**src/rtl/fetch_queue_if.sv**
```systemverilog
// Decode-side handshake of the fetch queue: head entry offered by the
// fetch stage (master) and accepted by the decoder (slave).
interface fetch_queue_if #(
  parameter int PC_WIDTH   = 5,
  parameter int INST_WIDTH = 32
);
  logic                  out_valid;
  logic                  out_ready;
  logic [INST_WIDTH-1:0] out_inst;
  logic [PC_WIDTH-1:0]   out_pc;

  modport master (output out_valid, out_inst, out_pc, input out_ready);
  modport slave  (input out_valid, out_inst, out_pc, output out_ready);
endinterface

```
**src/rtl/fetch_queue.sv**
```systemverilog
// Instruction fetch stage: owns the PC, drives imem, buffers {pc, inst} in a FIFO.
// Optional macro FETCH_BYPASS_EN lets a fetch go straight to decode when the queue is empty.
module fetch_queue #(
  parameter int PC_WIDTH   = 5,
  parameter int INST_WIDTH = 32,
  parameter int DEPTH      = 4
) (
  input  logic                    clk,
  input  logic                    rst_n,
  output logic [PC_WIDTH-1:0]     imem_addr,
  input  logic [INST_WIDTH-1:0]   imem_inst,
  input  logic                    fetch_en,
  input  logic                    redirect,
  input  logic [PC_WIDTH-1:0]     redirect_pc,
  output logic [$clog2(DEPTH):0]  count,
  fetch_queue_if.master           dec
);

  localparam int PTR_W = $clog2(DEPTH);
  localparam int CNT_W = PTR_W + 1;

  logic [PC_WIDTH-1:0]   pc;
  logic [PTR_W-1:0]      rd_ptr;
  logic [PTR_W-1:0]      wr_ptr;
  logic [CNT_W-1:0]      occ;
  logic [PC_WIDTH-1:0]   pc_mem   [DEPTH];
  logic [INST_WIDTH-1:0] inst_mem [DEPTH];

  logic q_valid;
  logic q_pop;
  logic fetch;
  logic push;

`ifdef FETCH_BYPASS_EN
  logic bypass;

  // An empty queue hands the fetched word straight to decode; if decode takes
  // it the same cycle it never occupies a slot.
  always_comb begin
    q_valid       = (occ != '0);
    q_pop         = q_valid & ~redirect & dec.out_ready;
    fetch         = fetch_en & ~redirect &
                    ((occ < CNT_W'(DEPTH)) | (q_valid & dec.out_ready));
    bypass        = fetch & ~q_valid;
    push          = fetch & ~(bypass & dec.out_ready);
    dec.out_valid = (q_valid & ~redirect) | bypass;
    dec.out_inst  = bypass ? imem_inst : inst_mem[rd_ptr];
    dec.out_pc    = bypass ? pc : pc_mem[rd_ptr];
  end
`else
  // Full-queue fetch is still allowed when the head leaves the same cycle.
  always_comb begin
    q_valid       = (occ != '0);
    q_pop         = q_valid & dec.out_ready;
    fetch         = fetch_en & ~redirect &
                    ((occ < CNT_W'(DEPTH)) | (q_valid & dec.out_ready));
    push          = fetch;
    dec.out_valid = q_valid;
    dec.out_inst  = inst_mem[rd_ptr];
    dec.out_pc    = pc_mem[rd_ptr];
  end
`endif

  // Storage is cleared on reset so the head outputs read zero out of reset.
  always_ff @(posedge clk or negedge rst_n) begin
    if (!rst_n) begin
      pc     <= '0;
      rd_ptr <= '0;
      wr_ptr <= '0;
      occ    <= '0;
      for (int i = 0; i < DEPTH; i++) begin
        pc_mem[i]   <= '0;
        inst_mem[i] <= '0;
      end
    end else if (redirect) begin
      pc     <= redirect_pc;
      rd_ptr <= '0;
      wr_ptr <= '0;
      occ    <= '0;
    end else begin
      if (fetch) begin
        pc <= pc + PC_WIDTH'(1);
      end
      if (push) begin
        pc_mem[wr_ptr]   <= pc;
        inst_mem[wr_ptr] <= imem_inst;
        wr_ptr           <= wr_ptr + PTR_W'(1);
      end
      if (q_pop) begin
        rd_ptr <= rd_ptr + PTR_W'(1);
      end
      case ({push, q_pop})
        2'b10:   occ <= occ + CNT_W'(1);
        2'b01:   occ <= occ - CNT_W'(1);
        default: occ <= occ;
      endcase
    end
  end

  assign imem_addr = pc;
  assign count     = occ;

endmodule

```
**src/flat_wrapper.sv**
```systemverilog
// flat-port wrapper written by rule: the top's interface ports become plain ports
module fetch_queue_flat 
#(
  parameter int PC_WIDTH   = 5,
  parameter int INST_WIDTH = 32,
  parameter int DEPTH      = 4
)
  (clk, rst_n, imem_addr, imem_inst, fetch_en, redirect, redirect_pc, count, dec_out_valid, dec_out_inst, dec_out_pc, dec_out_ready);
  fetch_queue_if #(.PC_WIDTH(PC_WIDTH), .INST_WIDTH(INST_WIDTH)) dec_i ();
  input  logic clk;
  input  logic rst_n;
  output logic [PC_WIDTH-1:0] imem_addr;
  input  logic [INST_WIDTH-1:0] imem_inst;
  input  logic fetch_en;
  input  logic redirect;
  input  logic [PC_WIDTH-1:0] redirect_pc;
  output logic [$clog2(DEPTH):0] count;
  output wire logic [$bits(dec_i.out_valid)-1:0] dec_out_valid;
  output wire logic [$bits(dec_i.out_inst)-1:0] dec_out_inst;
  output wire logic [$bits(dec_i.out_pc)-1:0] dec_out_pc;
  input wire logic [$bits(dec_i.out_ready)-1:0] dec_out_ready;
  assign dec_out_valid = dec_i.out_valid;
  assign dec_out_inst = dec_i.out_inst;
  assign dec_out_pc = dec_i.out_pc;
  assign dec_i.out_ready = dec_out_ready;
  fetch_queue #(.PC_WIDTH(PC_WIDTH), .INST_WIDTH(INST_WIDTH), .DEPTH(DEPTH)) u_core (.clk(clk), .rst_n(rst_n), .imem_addr(imem_addr), .imem_inst(imem_inst), .fetch_en(fetch_en), .redirect(redirect), .redirect_pc(redirect_pc), .count(count), .dec(dec_i));
endmodule
```
**config.mk**
```make
export PLATFORM = asap7
export DESIGN_NAME = fetch_queue_flat
export DESIGN_NICKNAME = d
export VERILOG_FILES = /design/src/rtl/fetch_queue_if.sv /design/src/rtl/fetch_queue.sv /design/src/flat_wrapper.sv
export SDC_FILE = /design/constraint.sdc
export NUM_CORES = 1
export LEC_CHECK = 0
export CORE_MARGIN = 1
export CORE_UTILIZATION = 57
export CORNER = BC
export DETAILED_ROUTE_END_ITERATION = 8
export DONT_BUFFER_PORTS = 1
export PLACE_DENSITY = 0.88
export SLEW_MARGIN = 20
export SYNTH_ARGS = -nofsm -noshare
export SYNTH_HDL_FRONTEND = slang
export SYNTH_SLANG_ARGS = --single-unit
```
**constraint.sdc**
```tcl
# times in ps, capacitances in fF
create_clock -name clk -period 170 [get_ports clk]
set_input_delay 0 -clock clk [delete_from_list [all_inputs] [get_ports clk]]
set_output_delay 0 -clock clk [all_outputs]
set_load 5 [all_outputs]
```
**asap7_excerpts/config.mk**
```make
# From asap7/config.mk (excerpt)
# A value set with ?= is a default, which the design's own settings replace.
export DONT_USE_CELLS          = *x1p*_ASAP7* *xp*_ASAP7*
export DONT_USE_CELLS          += SDF* ICG*
export IO_PLACER_H             ?= M4
export IO_PLACER_V             ?= M5
export PLACE_DENSITY ?= 0.60
export MIN_ROUTING_LAYER       ?= M2
export MIN_CLK_ROUTING_LAYER   ?= M4
export MAX_ROUTING_LAYER       ?= M7
```
**asap7_excerpts/tech.lef**
```lef
# From asap7/lef/asap7_tech_1x_201209.lef (excerpt)
LAYER M1
  TYPE ROUTING ;
  DIRECTION VERTICAL ;
  PITCH 0.036 ;
  WIDTH 0.018 ;
END M1
LAYER M2
  TYPE ROUTING ;
  DIRECTION HORIZONTAL ;
  WIDTH 0.018 ;
  PITCH 0.045 0.036 ;
END M2
LAYER M3
  TYPE ROUTING ;
  DIRECTION VERTICAL ;
  PITCH 0.036 ;
  WIDTH 0.018 ;
END M3
LAYER M4
  TYPE ROUTING ;
  DIRECTION HORIZONTAL ;
  PITCH 0.048 ;
  WIDTH 0.024 ;
END M4
LAYER M5
  TYPE ROUTING ;
  DIRECTION VERTICAL ;
  PITCH 0.048 ;
  WIDTH 0.024 ;
END M5
LAYER M6
  TYPE ROUTING ;
  DIRECTION HORIZONTAL ;
  PITCH 0.064 ;
  WIDTH 0.032 ;
END M6
LAYER M7
  TYPE ROUTING ;
  DIRECTION VERTICAL ;
  PITCH 0.064 ;
  WIDTH 0.032 ;
  TYPE ROUTING ;
  DIRECTION VERTICAL ;
END M7
# From asap7/lef/asap7sc7p5t_28_R_1x_220121a.lef (excerpt)
SITE asap7sc7p5t
  CLASS CORE ;
  SIZE 0.054 BY 0.270 ;
END asap7sc7p5t
```
**asap7_excerpts/setRC.tcl**
```tcl
# From asap7/setRC.tcl (excerpt)
# Resistance in kohm and capacitance in fF, per um of wire. Final timing uses extracted values instead.
set_layer_rc -layer M2 -resistance 4.62311E-02 -capacitance 1.84542E-01
set_layer_rc -layer M3 -resistance 3.63251E-02 -capacitance 1.53955E-01
set_layer_rc -layer M4 -resistance 2.03083E-02 -capacitance 1.89434E-01
set_layer_rc -layer M5 -resistance 1.93005E-02 -capacitance 1.71593E-01
set_layer_rc -layer M6 -resistance 1.18619E-02 -capacitance 1.76146E-01
set_layer_rc -layer M7 -resistance 1.25311E-02 -capacitance 1.47030E-01
set_wire_rc -signal -resistance 3.23151E-02 -capacitance 1.73323E-01
set_wire_rc -clock -resistance 5.13971E-02 -capacitance 1.44549E-01
```
**asap7_excerpts/cells.lib**
```liberty
/* Excerpt of the cell library that the flow read, with its values unchanged. It holds, for a
   selection of cell families, the type with the most total area after synthesis. It also covers
   part of the worst setup path after synthesis. Delay tables are given for some arcs of that path.
   Where several tables fit an arc's edges, the slowest sets its delay; tables that set no delay on
   this path are left out. The other tables are samples, cut to their first index points. Units and
   nominal conditions, the same in each file, are given once. Other cells, attributes and tables are
   omitted. */
/* asap7/lib/NLDM/asap7sc7p5t_AO_RVT_FF_nldm_211120.lib.gz */
library (asap7sc7p5t_AO_RVT_FF_nldm_211120) {
  delay_model : table_lookup;
  capacitive_load_unit (1,ff);
  leakage_power_unit : "1pW";
  time_unit : "1ps";
  voltage_unit : "1V";
  input_threshold_pct_fall : 50;
  input_threshold_pct_rise : 50;
  nom_temperature : 0;
  nom_voltage : 0.77;
  output_threshold_pct_fall : 50;
  output_threshold_pct_rise : 50;
  slew_lower_threshold_pct_fall : 10;
  slew_lower_threshold_pct_rise : 10;
  slew_upper_threshold_pct_fall : 90;
  slew_upper_threshold_pct_rise : 90;
  operating_conditions (PVT_0P77V_0C) {
    process : 1;
    temperature : 0;
    voltage : 0.77;
  }
  cell (AO21x1_ASAP7_75t_R) {
    area : 0.08748;
    leakage_power () {
      value : 82.0151;
    }
    pin (Y) {
      direction : output;
      function : "(A1 * A2) + (B)";
      max_capacitance : 46.08;
    }
    pin (A1) {
      direction : input;
      capacitance : 0.620008;
    }
    pin (A2) {
      direction : input;
      capacitance : 0.634173;
    }
    pin (B) {
      direction : input;
      capacitance : 0.634463;
    }
  }
}
/* asap7/lib/NLDM/asap7sc7p5t_INVBUF_RVT_FF_nldm_220122.lib.gz */
library (asap7sc7p5t_INVBUF_RVT_FF_nldm_211120) {
  lu_table_template (delay_template_7x7_x1) {
    variable_1 : input_net_transition;
    variable_2 : total_output_net_capacitance;
  }
  cell (BUFx6f_ASAP7_75t_R) {
    area : 0.1458;
    pin (Y) {
      direction : output;
      function : "A";
      max_capacitance : 184.32;
      timing () {
        related_pin : "A";
        timing_sense : positive_unate;
        timing_type : combinational;
        cell_fall (delay_template_7x7_x1) {
          index_1 ("5, 10, 20, 40, 80, 160, 320");
          index_2 ("2.88, 5.76, 11.52, 23.04, 46.08, 92.16, 184.32");
          values ( \
            "11.6621, 13.293, 16.0337, 20.8956, 30.1405, 48.369, 84.7359", \
            "13.3651, 14.9841, 17.745, 22.5971, 31.841, 50.0699, 86.4332", \
            "16.4406, 18.0847, 20.795, 25.6444, 34.9128, 53.1437, 89.5148", \
            "20.8547, 22.59, 25.426, 30.38, 39.6808, 57.9089, 94.2168", \
            "27.0463, 28.9333, 31.9833, 37.1106, 46.4456, 64.7215, 101.006", \
            "35.7222, 37.8226, 41.1084, 46.4533, 55.8543, 74.0139, 110.301", \
            "48.2373, 50.5824, 54.2681, 60.1279, 69.7688, 87.9994, 124.265" \
          );
        }
      }
    }
    pin (A) {
      direction : input;
      capacitance : 1.33316;
    }
  }
}
/* asap7/lib/NLDM/asap7sc7p5t_OA_RVT_FF_nldm_211120.lib.gz */
library (asap7sc7p5t_OA_RVT_FF_nldm_211120) {
  lu_table_template (delay_template_7x7_x1) {
    variable_1 : input_net_transition;
    variable_2 : total_output_net_capacitance;
  }
  cell (OA21x2_ASAP7_75t_R) {
    area : 0.10206;
    pin (Y) {
      direction : output;
      function : "(A1 * B) + (A2 * B)";
      max_capacitance : 92.16;
      timing () {
        related_pin : "B";
        timing_sense : positive_unate;
        timing_type : combinational;
        when : "(A1 * !A2)";
        cell_rise (delay_template_7x7_x1) {
          index_1 ("5, 10, 20, 40, 80, 160, 320");
          index_2 ("1.44, 2.88, 5.76, 11.52, 23.04, 46.08, 92.16");
          values ( \
            "16.2206, 18.7715, 23.1502, 31.1067, 46.4611, 76.8978, 137.659", \
            "17.1387, 19.688, 24.067, 32.0298, 47.3849, 77.8255, 138.587", \
            "18.9316, 21.4773, 25.8598, 33.8223, 49.1643, 79.6105, 140.368", \
            "21.713, 24.3251, 28.7729, 36.8195, 52.1936, 82.6403, 143.418", \
            "25.7161, 28.3808, 32.8934, 40.9589, 56.4464, 86.9932, 147.727", \
            "31.0501, 33.8855, 38.5195, 46.6284, 62.1785, 92.6434, 153.608", \
            "37.5161, 40.666, 45.6937, 54.1401, 69.7116, 100.244, 161.192" \
          );
        }
      }
    }
    pin (A1) {
      direction : input;
      capacitance : 0.618357;
    }
    pin (A2) {
      direction : input;
      capacitance : 0.64849;
    }
    pin (B) {
      direction : input;
      capacitance : 0.636321;
    }
  }
}
/* asap7/lib/NLDM/asap7sc7p5t_SIMPLE_RVT_FF_nldm_211120.lib.gz */
library (asap7sc7p5t_SIMPLE_RVT_FF_nldm_250407) {
  lu_table_template (delay_template_7x7) {
    variable_1 : input_net_transition;
    variable_2 : total_output_net_capacitance;
  }
  cell (NAND2x1_ASAP7_75t_R) {
    area : 0.08748;
    cell_leakage_power : 73.0228;
    leakage_power () {
      value : 73.0228;
    }
    pin (Y) {
      direction : output;
      function : "(!A) + (!B)";
      max_capacitance : 46.08;
    }
    pin (A) {
      direction : input;
      capacitance : 1.07898;
    }
    pin (B) {
      direction : input;
      capacitance : 1.08055;
    }
  }
  cell (NOR2x1_ASAP7_75t_R) {
    area : 0.08748;
    cell_leakage_power : 45.8729;
    leakage_power () {
      value : 45.8729;
    }
    pin (Y) {
      direction : output;
      function : "(!A * !B)";
      max_capacitance : 46.08;
      timing () {
        related_pin : "A";
        timing_sense : negative_unate;
        timing_type : combinational;
        cell_fall (delay_template_7x7) {
          index_1 ("5, 10, 20, 40, 80, 160, 320");
          index_2 ("0.72, 1.44, 2.88, 5.76, 11.52, 23.04, 46.08");
          values ( \
            "6.96654, 8.75091, 12.1944, 18.948, 32.341, 59.0431, 112.399", \
            "8.47459, 10.2766, 13.7406, 20.5226, 33.9263, 60.629, 113.963", \
            "10.7685, 13.0528, 16.8839, 23.7075, 37.1277, 63.8568, 117.242", \
            "13.8616, 16.8677, 21.8466, 29.9675, 43.6113, 70.3589, 123.718", \
            "18.0619, 21.9238, 28.4973, 39.1519, 55.9191, 83.3349, 136.721", \
            "23.8376, 28.8276, 37.3514, 51.4132, 73.4674, 107.691, 162.808", \
            "31.9482, 38.4618, 49.5851, 67.7862, 96.8577, 141.957, 211.3" \
          );
        }
      }
    }
    pin (A) {
      direction : input;
      capacitance : 1.08944;
    }
    pin (B) {
      direction : input;
      capacitance : 1.10419;
    }
  }
}
/* asap7/lib/NLDM/asap7sc7p5t_SEQ_RVT_FF_nldm_220123.lib */
library (asap7sc7p5t_SEQ_RVT_FF_nldm_220123) {
  power_lut_template (passive_power_template_7x1) {
    variable_1 : input_transition_time;
  }
  cell (DFFASRHQNx1_ASAP7_75t_R) {
    area : 0.37908;
    leakage_power () {
      value : 190.671;
    }
    pin (QN) {
      direction : output;
      function : "IQN";
      max_capacitance : 46.08;
    }
    pin (CLK) {
      direction : input;
      capacitance : 0.503152;
      internal_power () {
        when : "(!D * !RESETN * !SETN * !QN)";
        rise_power (passive_power_template_7x1) {
          index_1 ("5, 10, 20");
          values ( \
            "0.3345, 0.32966, 0.324972" \
          );
        }
      }
    }
    pin (D) {
      direction : input;
      capacitance : 0.623429;
    }
    pin (RESETN) {
      direction : input;
      capacitance : 0.802909;
    }
    pin (SETN) {
      direction : input;
      capacitance : 1.16446;
    }
    ff (IQN,IQNN) {
      clear : "!SETN";
      clocked_on : "CLK";
      next_state : "!D";
      preset : "!RESETN";
    }
  }
}
```
; Use of the excerpt's cells after synthesis
[synth_cell_usage]
columns = cell, n, total_area_um2
row1 = DFFASRHQNx1, 160, 60.653
row2 = AO21x1, 142, 12.422
row3 = NOR2x1, 102, 8.923
row4 = NAND2x1, 90, 7.873
row5 = OA21x2, 59, 6.022
row6 = BUFx6f, 8, 1.166
row7 = other types (22), 252, 23.445
row8 = all cells, 813, 120.504

; Slew, load and delay along the worst setup path after synthesis
; OpenSTA, ideal clock, no wires.
[synth_launch]
kind = flip-flop to flip-flop
launch_clock_arrival_ps = 0.0
[synth_arcs]
columns = cell, pins, edges, in_slew_ps, load_cap_fF, arc_delay_ps
row1 = DFFASRHQNx1, CLK to QN, rise to rise, 0.0, 1.33, 38.4
row2 = BUFx6f, A to Y, rise to rise, 17.7, 6.07, 16.6
row3 = NOR2x1, A to Y, rise to fall, 9.7, 1.12, 9.4
row4 = OR5x1, E to Y, fall to fall, 10.6, 2.48, 39.3
row5 = BUFx6f, A to Y, fall to fall, 20.8, 10.14, 20.3
row6 = BUFx6f, A to Y, fall to fall, 12.3, 10.81, 18.1
row7 = NAND2x1, B to Y, fall to rise, 12.6, 0.64, 8.1
row8 = OA21x2, B to Y, rise to rise, 12.9, 0.62, 16.2
[synth_capture]
arrival_ps = 166.5
required_ps = 155.3
path_slack_ps = -11.3

==> results.toml <==
[outcome]
outcome = "finished with violations"
violations = "negative hold slack, max-slew violations, negative setup slack"

[logic_synthesis]
syn_inst = 813
ys_types = 28
yosys_warnings = 1
ys_ff_latch = 160
syn_area_per_cell_sq_um = 0.148
async_reset_ff_frac = 1.00
seq_area_frac_synth = 0.503
synth-main-ff-cell = "DFFASRHQNx1"
syn_area_sq_um = 121

[worst_setup_path]
cp.arrival_ps = 222
worstPathRequired_ps = 170
worst-r2r-setup-slack_ps = -32
worstSetupEndpointType = "output port"
cp_slowest_cell = "DFFASRHQNx1"
cp_cell_sequence = "BUFx6f, BUFx12f, BUFx12f, NAND2x1, OA211x2, AO21x2"
r2r-end = "u_core.inst_mem[28]$_DFFE_PN0P_"
rr_worst_depth = 7
critical_path_class = "flop to output port"
crit_path_frequent_cell = "BUFx12f"
critPathMaxStageDelay_ps = 47
timing.rr.start = "u_core.count[2]$_DFFE_PN0P_"
startpoint_type = "flop"
cp_max_fo = 8

[drt]
drt-vias-per-instance = 7.49
dr.pass1.iters = 4
drc = 0
routed_wl_microns = 3610
vias = 10400
postRouteAntennaNets = 0
dr.first_iter.drc_count = 352
wire_per_inst_microns = 2.59

[timing]
max_freq_mhz = 4500
setup_ws_ps = -52.5
slew-limit-headroom = -0.133
setup_violations = 191
fin_crit_ps = 222
final.setup_skew_ps = 4.40
hold-worst-slack_ps = -11.3
worst_pin_slew_ps = 363
fin_crit_sh = 1.31
drv_slew = 47
hold_viol_final = 1
rsz0062_at_grt = "true"

[power]
p_sw_mw = 2.03
power_frac_seq = 0.387
p_int_mw = 3.66
p_per_area_mw_per_mm2 = 32700
leakagePower_nw = 113
power_frac_comb = 0.387
p_clk_frac = 0.226
ir_worst_vdd_mv = 10.9
p_sw_frac = 0.357

[worst_hold_path]
hold_class = "input pin to asynchronous set/reset pin"

[global_route]
grt_max_degree = 156
grt_pass1_wl_microns = 5140
grt_pass1_vias = 9389
grt_overflow = 0
grt_use_total = 0.146

[die]
start_util = 0.582
die_w_microns = 16.5
fp.dieH_microns = 16.5
ioPinCount = 88
std_cell_rows = 53
die_area_sq_um = 274
core_area_sq_um = 207

[cells_and_area]
fin_nets = 1319
areaGrowthSynthToFinish_pct = 44.4
design_area_sq_um = 174
stdcell_count = 1395
drive_above_1_share = 0.532
fill_cells = 591
antenna_cells = 0

[cts]
clk_path_buf_depth = 2
cts_root_buf = "BUFx4"
clkTransAtPathRegs_ps = 14
cts.sinks = 160
cts_tree = "done"
cts_made_buffers = 17
htree_levels = 4
clock_latency_ps = 63

[place]
place_inst = 1069
gp_congestion = 0.549
placed_area_sq_um = 130
dpl.hpwl_microns = 1480
port_buffers = 0

[flow_run]
max_cap_violations = 0
[cell usage after synthesis, types with 3 or more instances]
cell type / instances / area (sq um)
OAI21x1: 35 / 4.08
INVx1: 55 / 2.41
AND3x1: 5 / 0.437
AO21x1: 142 / 12.4
OR3x1: 3 / 0.262
XNOR2x2: 7 / 1.12
BUFx4f: 3 / 0.350
NAND2x1: 90 / 7.87
OA21x2: 59 / 6.02
BUFx6f: 8 / 1.17
BUFx12f: 4 / 1.05
AND5x2: 3 / 0.875
BUFx3: 12 / 1.05
DFFASRHQNx1: 160 / 60.7
NOR2x1: 102 / 8.92
OR5x1: 3 / 0.350
AND2x2: 9 / 0.787
OA211x2: 38 / 4.43
OR2x2: 32 / 2.80
BUFx2: 34 / 2.48
[routing by layer]
layer  vias to the layer above  GRT usage  share of wire  routed length [microns]
M7                           -          0              0                        0
M6                           0          0              0                        0
M5                           0     0.0352          0.038                      136
M4                         142     0.0459           0.16                      591
M3                        1224      0.318           0.53                     1910
M2                        5624      0.316           0.27                      976
M1                        3453          -              -                        -
[worst max path at each step]
stage,from,end,cells after the start
after floorplan,u_core.count[2]$_DFFE_PN0P_,u_core.pc_mem[0]$_DFFE_PN0P_,7
after global placement,u_core.count[2]$_DFFE_PN0P_,u_core.inst_mem[11]$_DFFE_PN0P_,5
after detailed placement,u_core.count[2]$_DFFE_PN0P_,u_core.inst_mem[27]$_DFFE_PN0P_,5
after CTS,u_core.rd_ptr[0]$_DFFE_PN0P_,dec_out_inst[15],6
after global routing,u_core.rd_ptr[0]$_DFFE_PN0P_,dec_out_inst[29],6
final,u_core.rd_ptr[0]$_DFFE_PN0P_,dec_out_inst[29],6
[sequential cells by signal, indices dropped and copies added (netlist names)]
name / cells
u_core.inst_mem: 128
u_core.pc_mem: 20
u_core.wr_ptr: 2
u_core.count: 3
u_core.imem_addr: 5
u_core.rd_ptr: 2
[cell usage in the layout, fill, tap and decap left out, drive strengths merged]
cell type	synthesis	final
AO21	142	142
OAI21	35	35
OA21	59	59
AOI21	1	1
OR5	3	3
TIEHI	1	160
OA211	38	38
OR3	3	3
BUF	61	367
NAND2	90	90
AND4	1	1
AO22	1	1
NAND3	1	1
AND5	4	6
OR2	33	33
DFFASRHQN	160	160
AND3	5	5
AND2	9	9
INV	57	66
XNOR2	7	7
NOR2	102	102
[power by group through the flow]
| stage | sequential, mW | clock [mW] | combinational [mW] |
|---|---|---|---|
| after global placement | 2.10 | 0 | 1.56 |
| final | 2.21 | 1.29 | 2.20 |
| after floorplan | 2.07 | 0 | 1.45 |
| after global routing | 2.22 | 1.32 | 2.26 |
| after detailed placement | 2.11 | 0 | 1.58 |
| after CTS | 2.13 | 1.27 | 2.01 |
[kinds of logic (layout without fill, tap and decap cells)]
group                     after synthesis  in the layout  share of synthesized area
DFF                                   160            160                      0.503
xor gates and xnor gates                7              7                    0.00932
AOI/OAI and AO/OA                     276            276                      0.226
buffers and inverters                 118            433                     0.0715
other                                   1            160                   0.000363
and+or+nand+nor                       251            253                      0.190
[layout make-up]
cell class / instances / area (sq um) / area share
clock buffers: 23 / 4.27 / 0.0246
repair buffers: 344 / 36.4 / 0.209
repair inverters: 1 / 0.0875 / 0.000503
inverters: 57 / 2.68 / 0.0154
clock inverters: 8 / 0.656 / 0.00377
multi-input cells: 536 / 59.2 / 0.340
tie cells: 160 / 7.00 / 0.0402
well taps: 106 / 3.09 / 0.0178
flip-flops and latches: 160 / 60.7 / 0.349
[what timing repair did]
action | CTS | global route
pin swaps | 20 | 23
setup buffers | 36 | 17
hold buffers | 211 | 2
hold endpoints to repair | 320 | 4
endpoints found under the setup margin | 158 | 194
gates cloned | 34 | 4
[per-stage QoR]
stage / util / setup WS, ps / setup TNS (ps) / power, mW / hold WS, ps
final: 0.840 / -52.5 / -5179 / 5.69 / -11.3
after global routing: 0.840 / -56.5 / -5783 / 5.80 / -2.82
after CTS: 0.810 / -45.6 / -3738 / 5.40 / 0.0132
after detailed placement: 0.629 / -14.0 / -522 / 3.69 / -8.09
after global placement: 0.629 / -11.6 / -413 / 3.66 / -7.66
after floorplan: - / -8.56 / -214 / 3.52 / -16.9
[worst max-delay path: cells and delay by family, from the launching register on]
kind	cells	cell delay, ps
buffers and inverters	3	49
AOI/OAI and AO/OA	2	51
DFF	1	47
and+or+nand+nor	1	7
(Power assumes the default switching activity.)
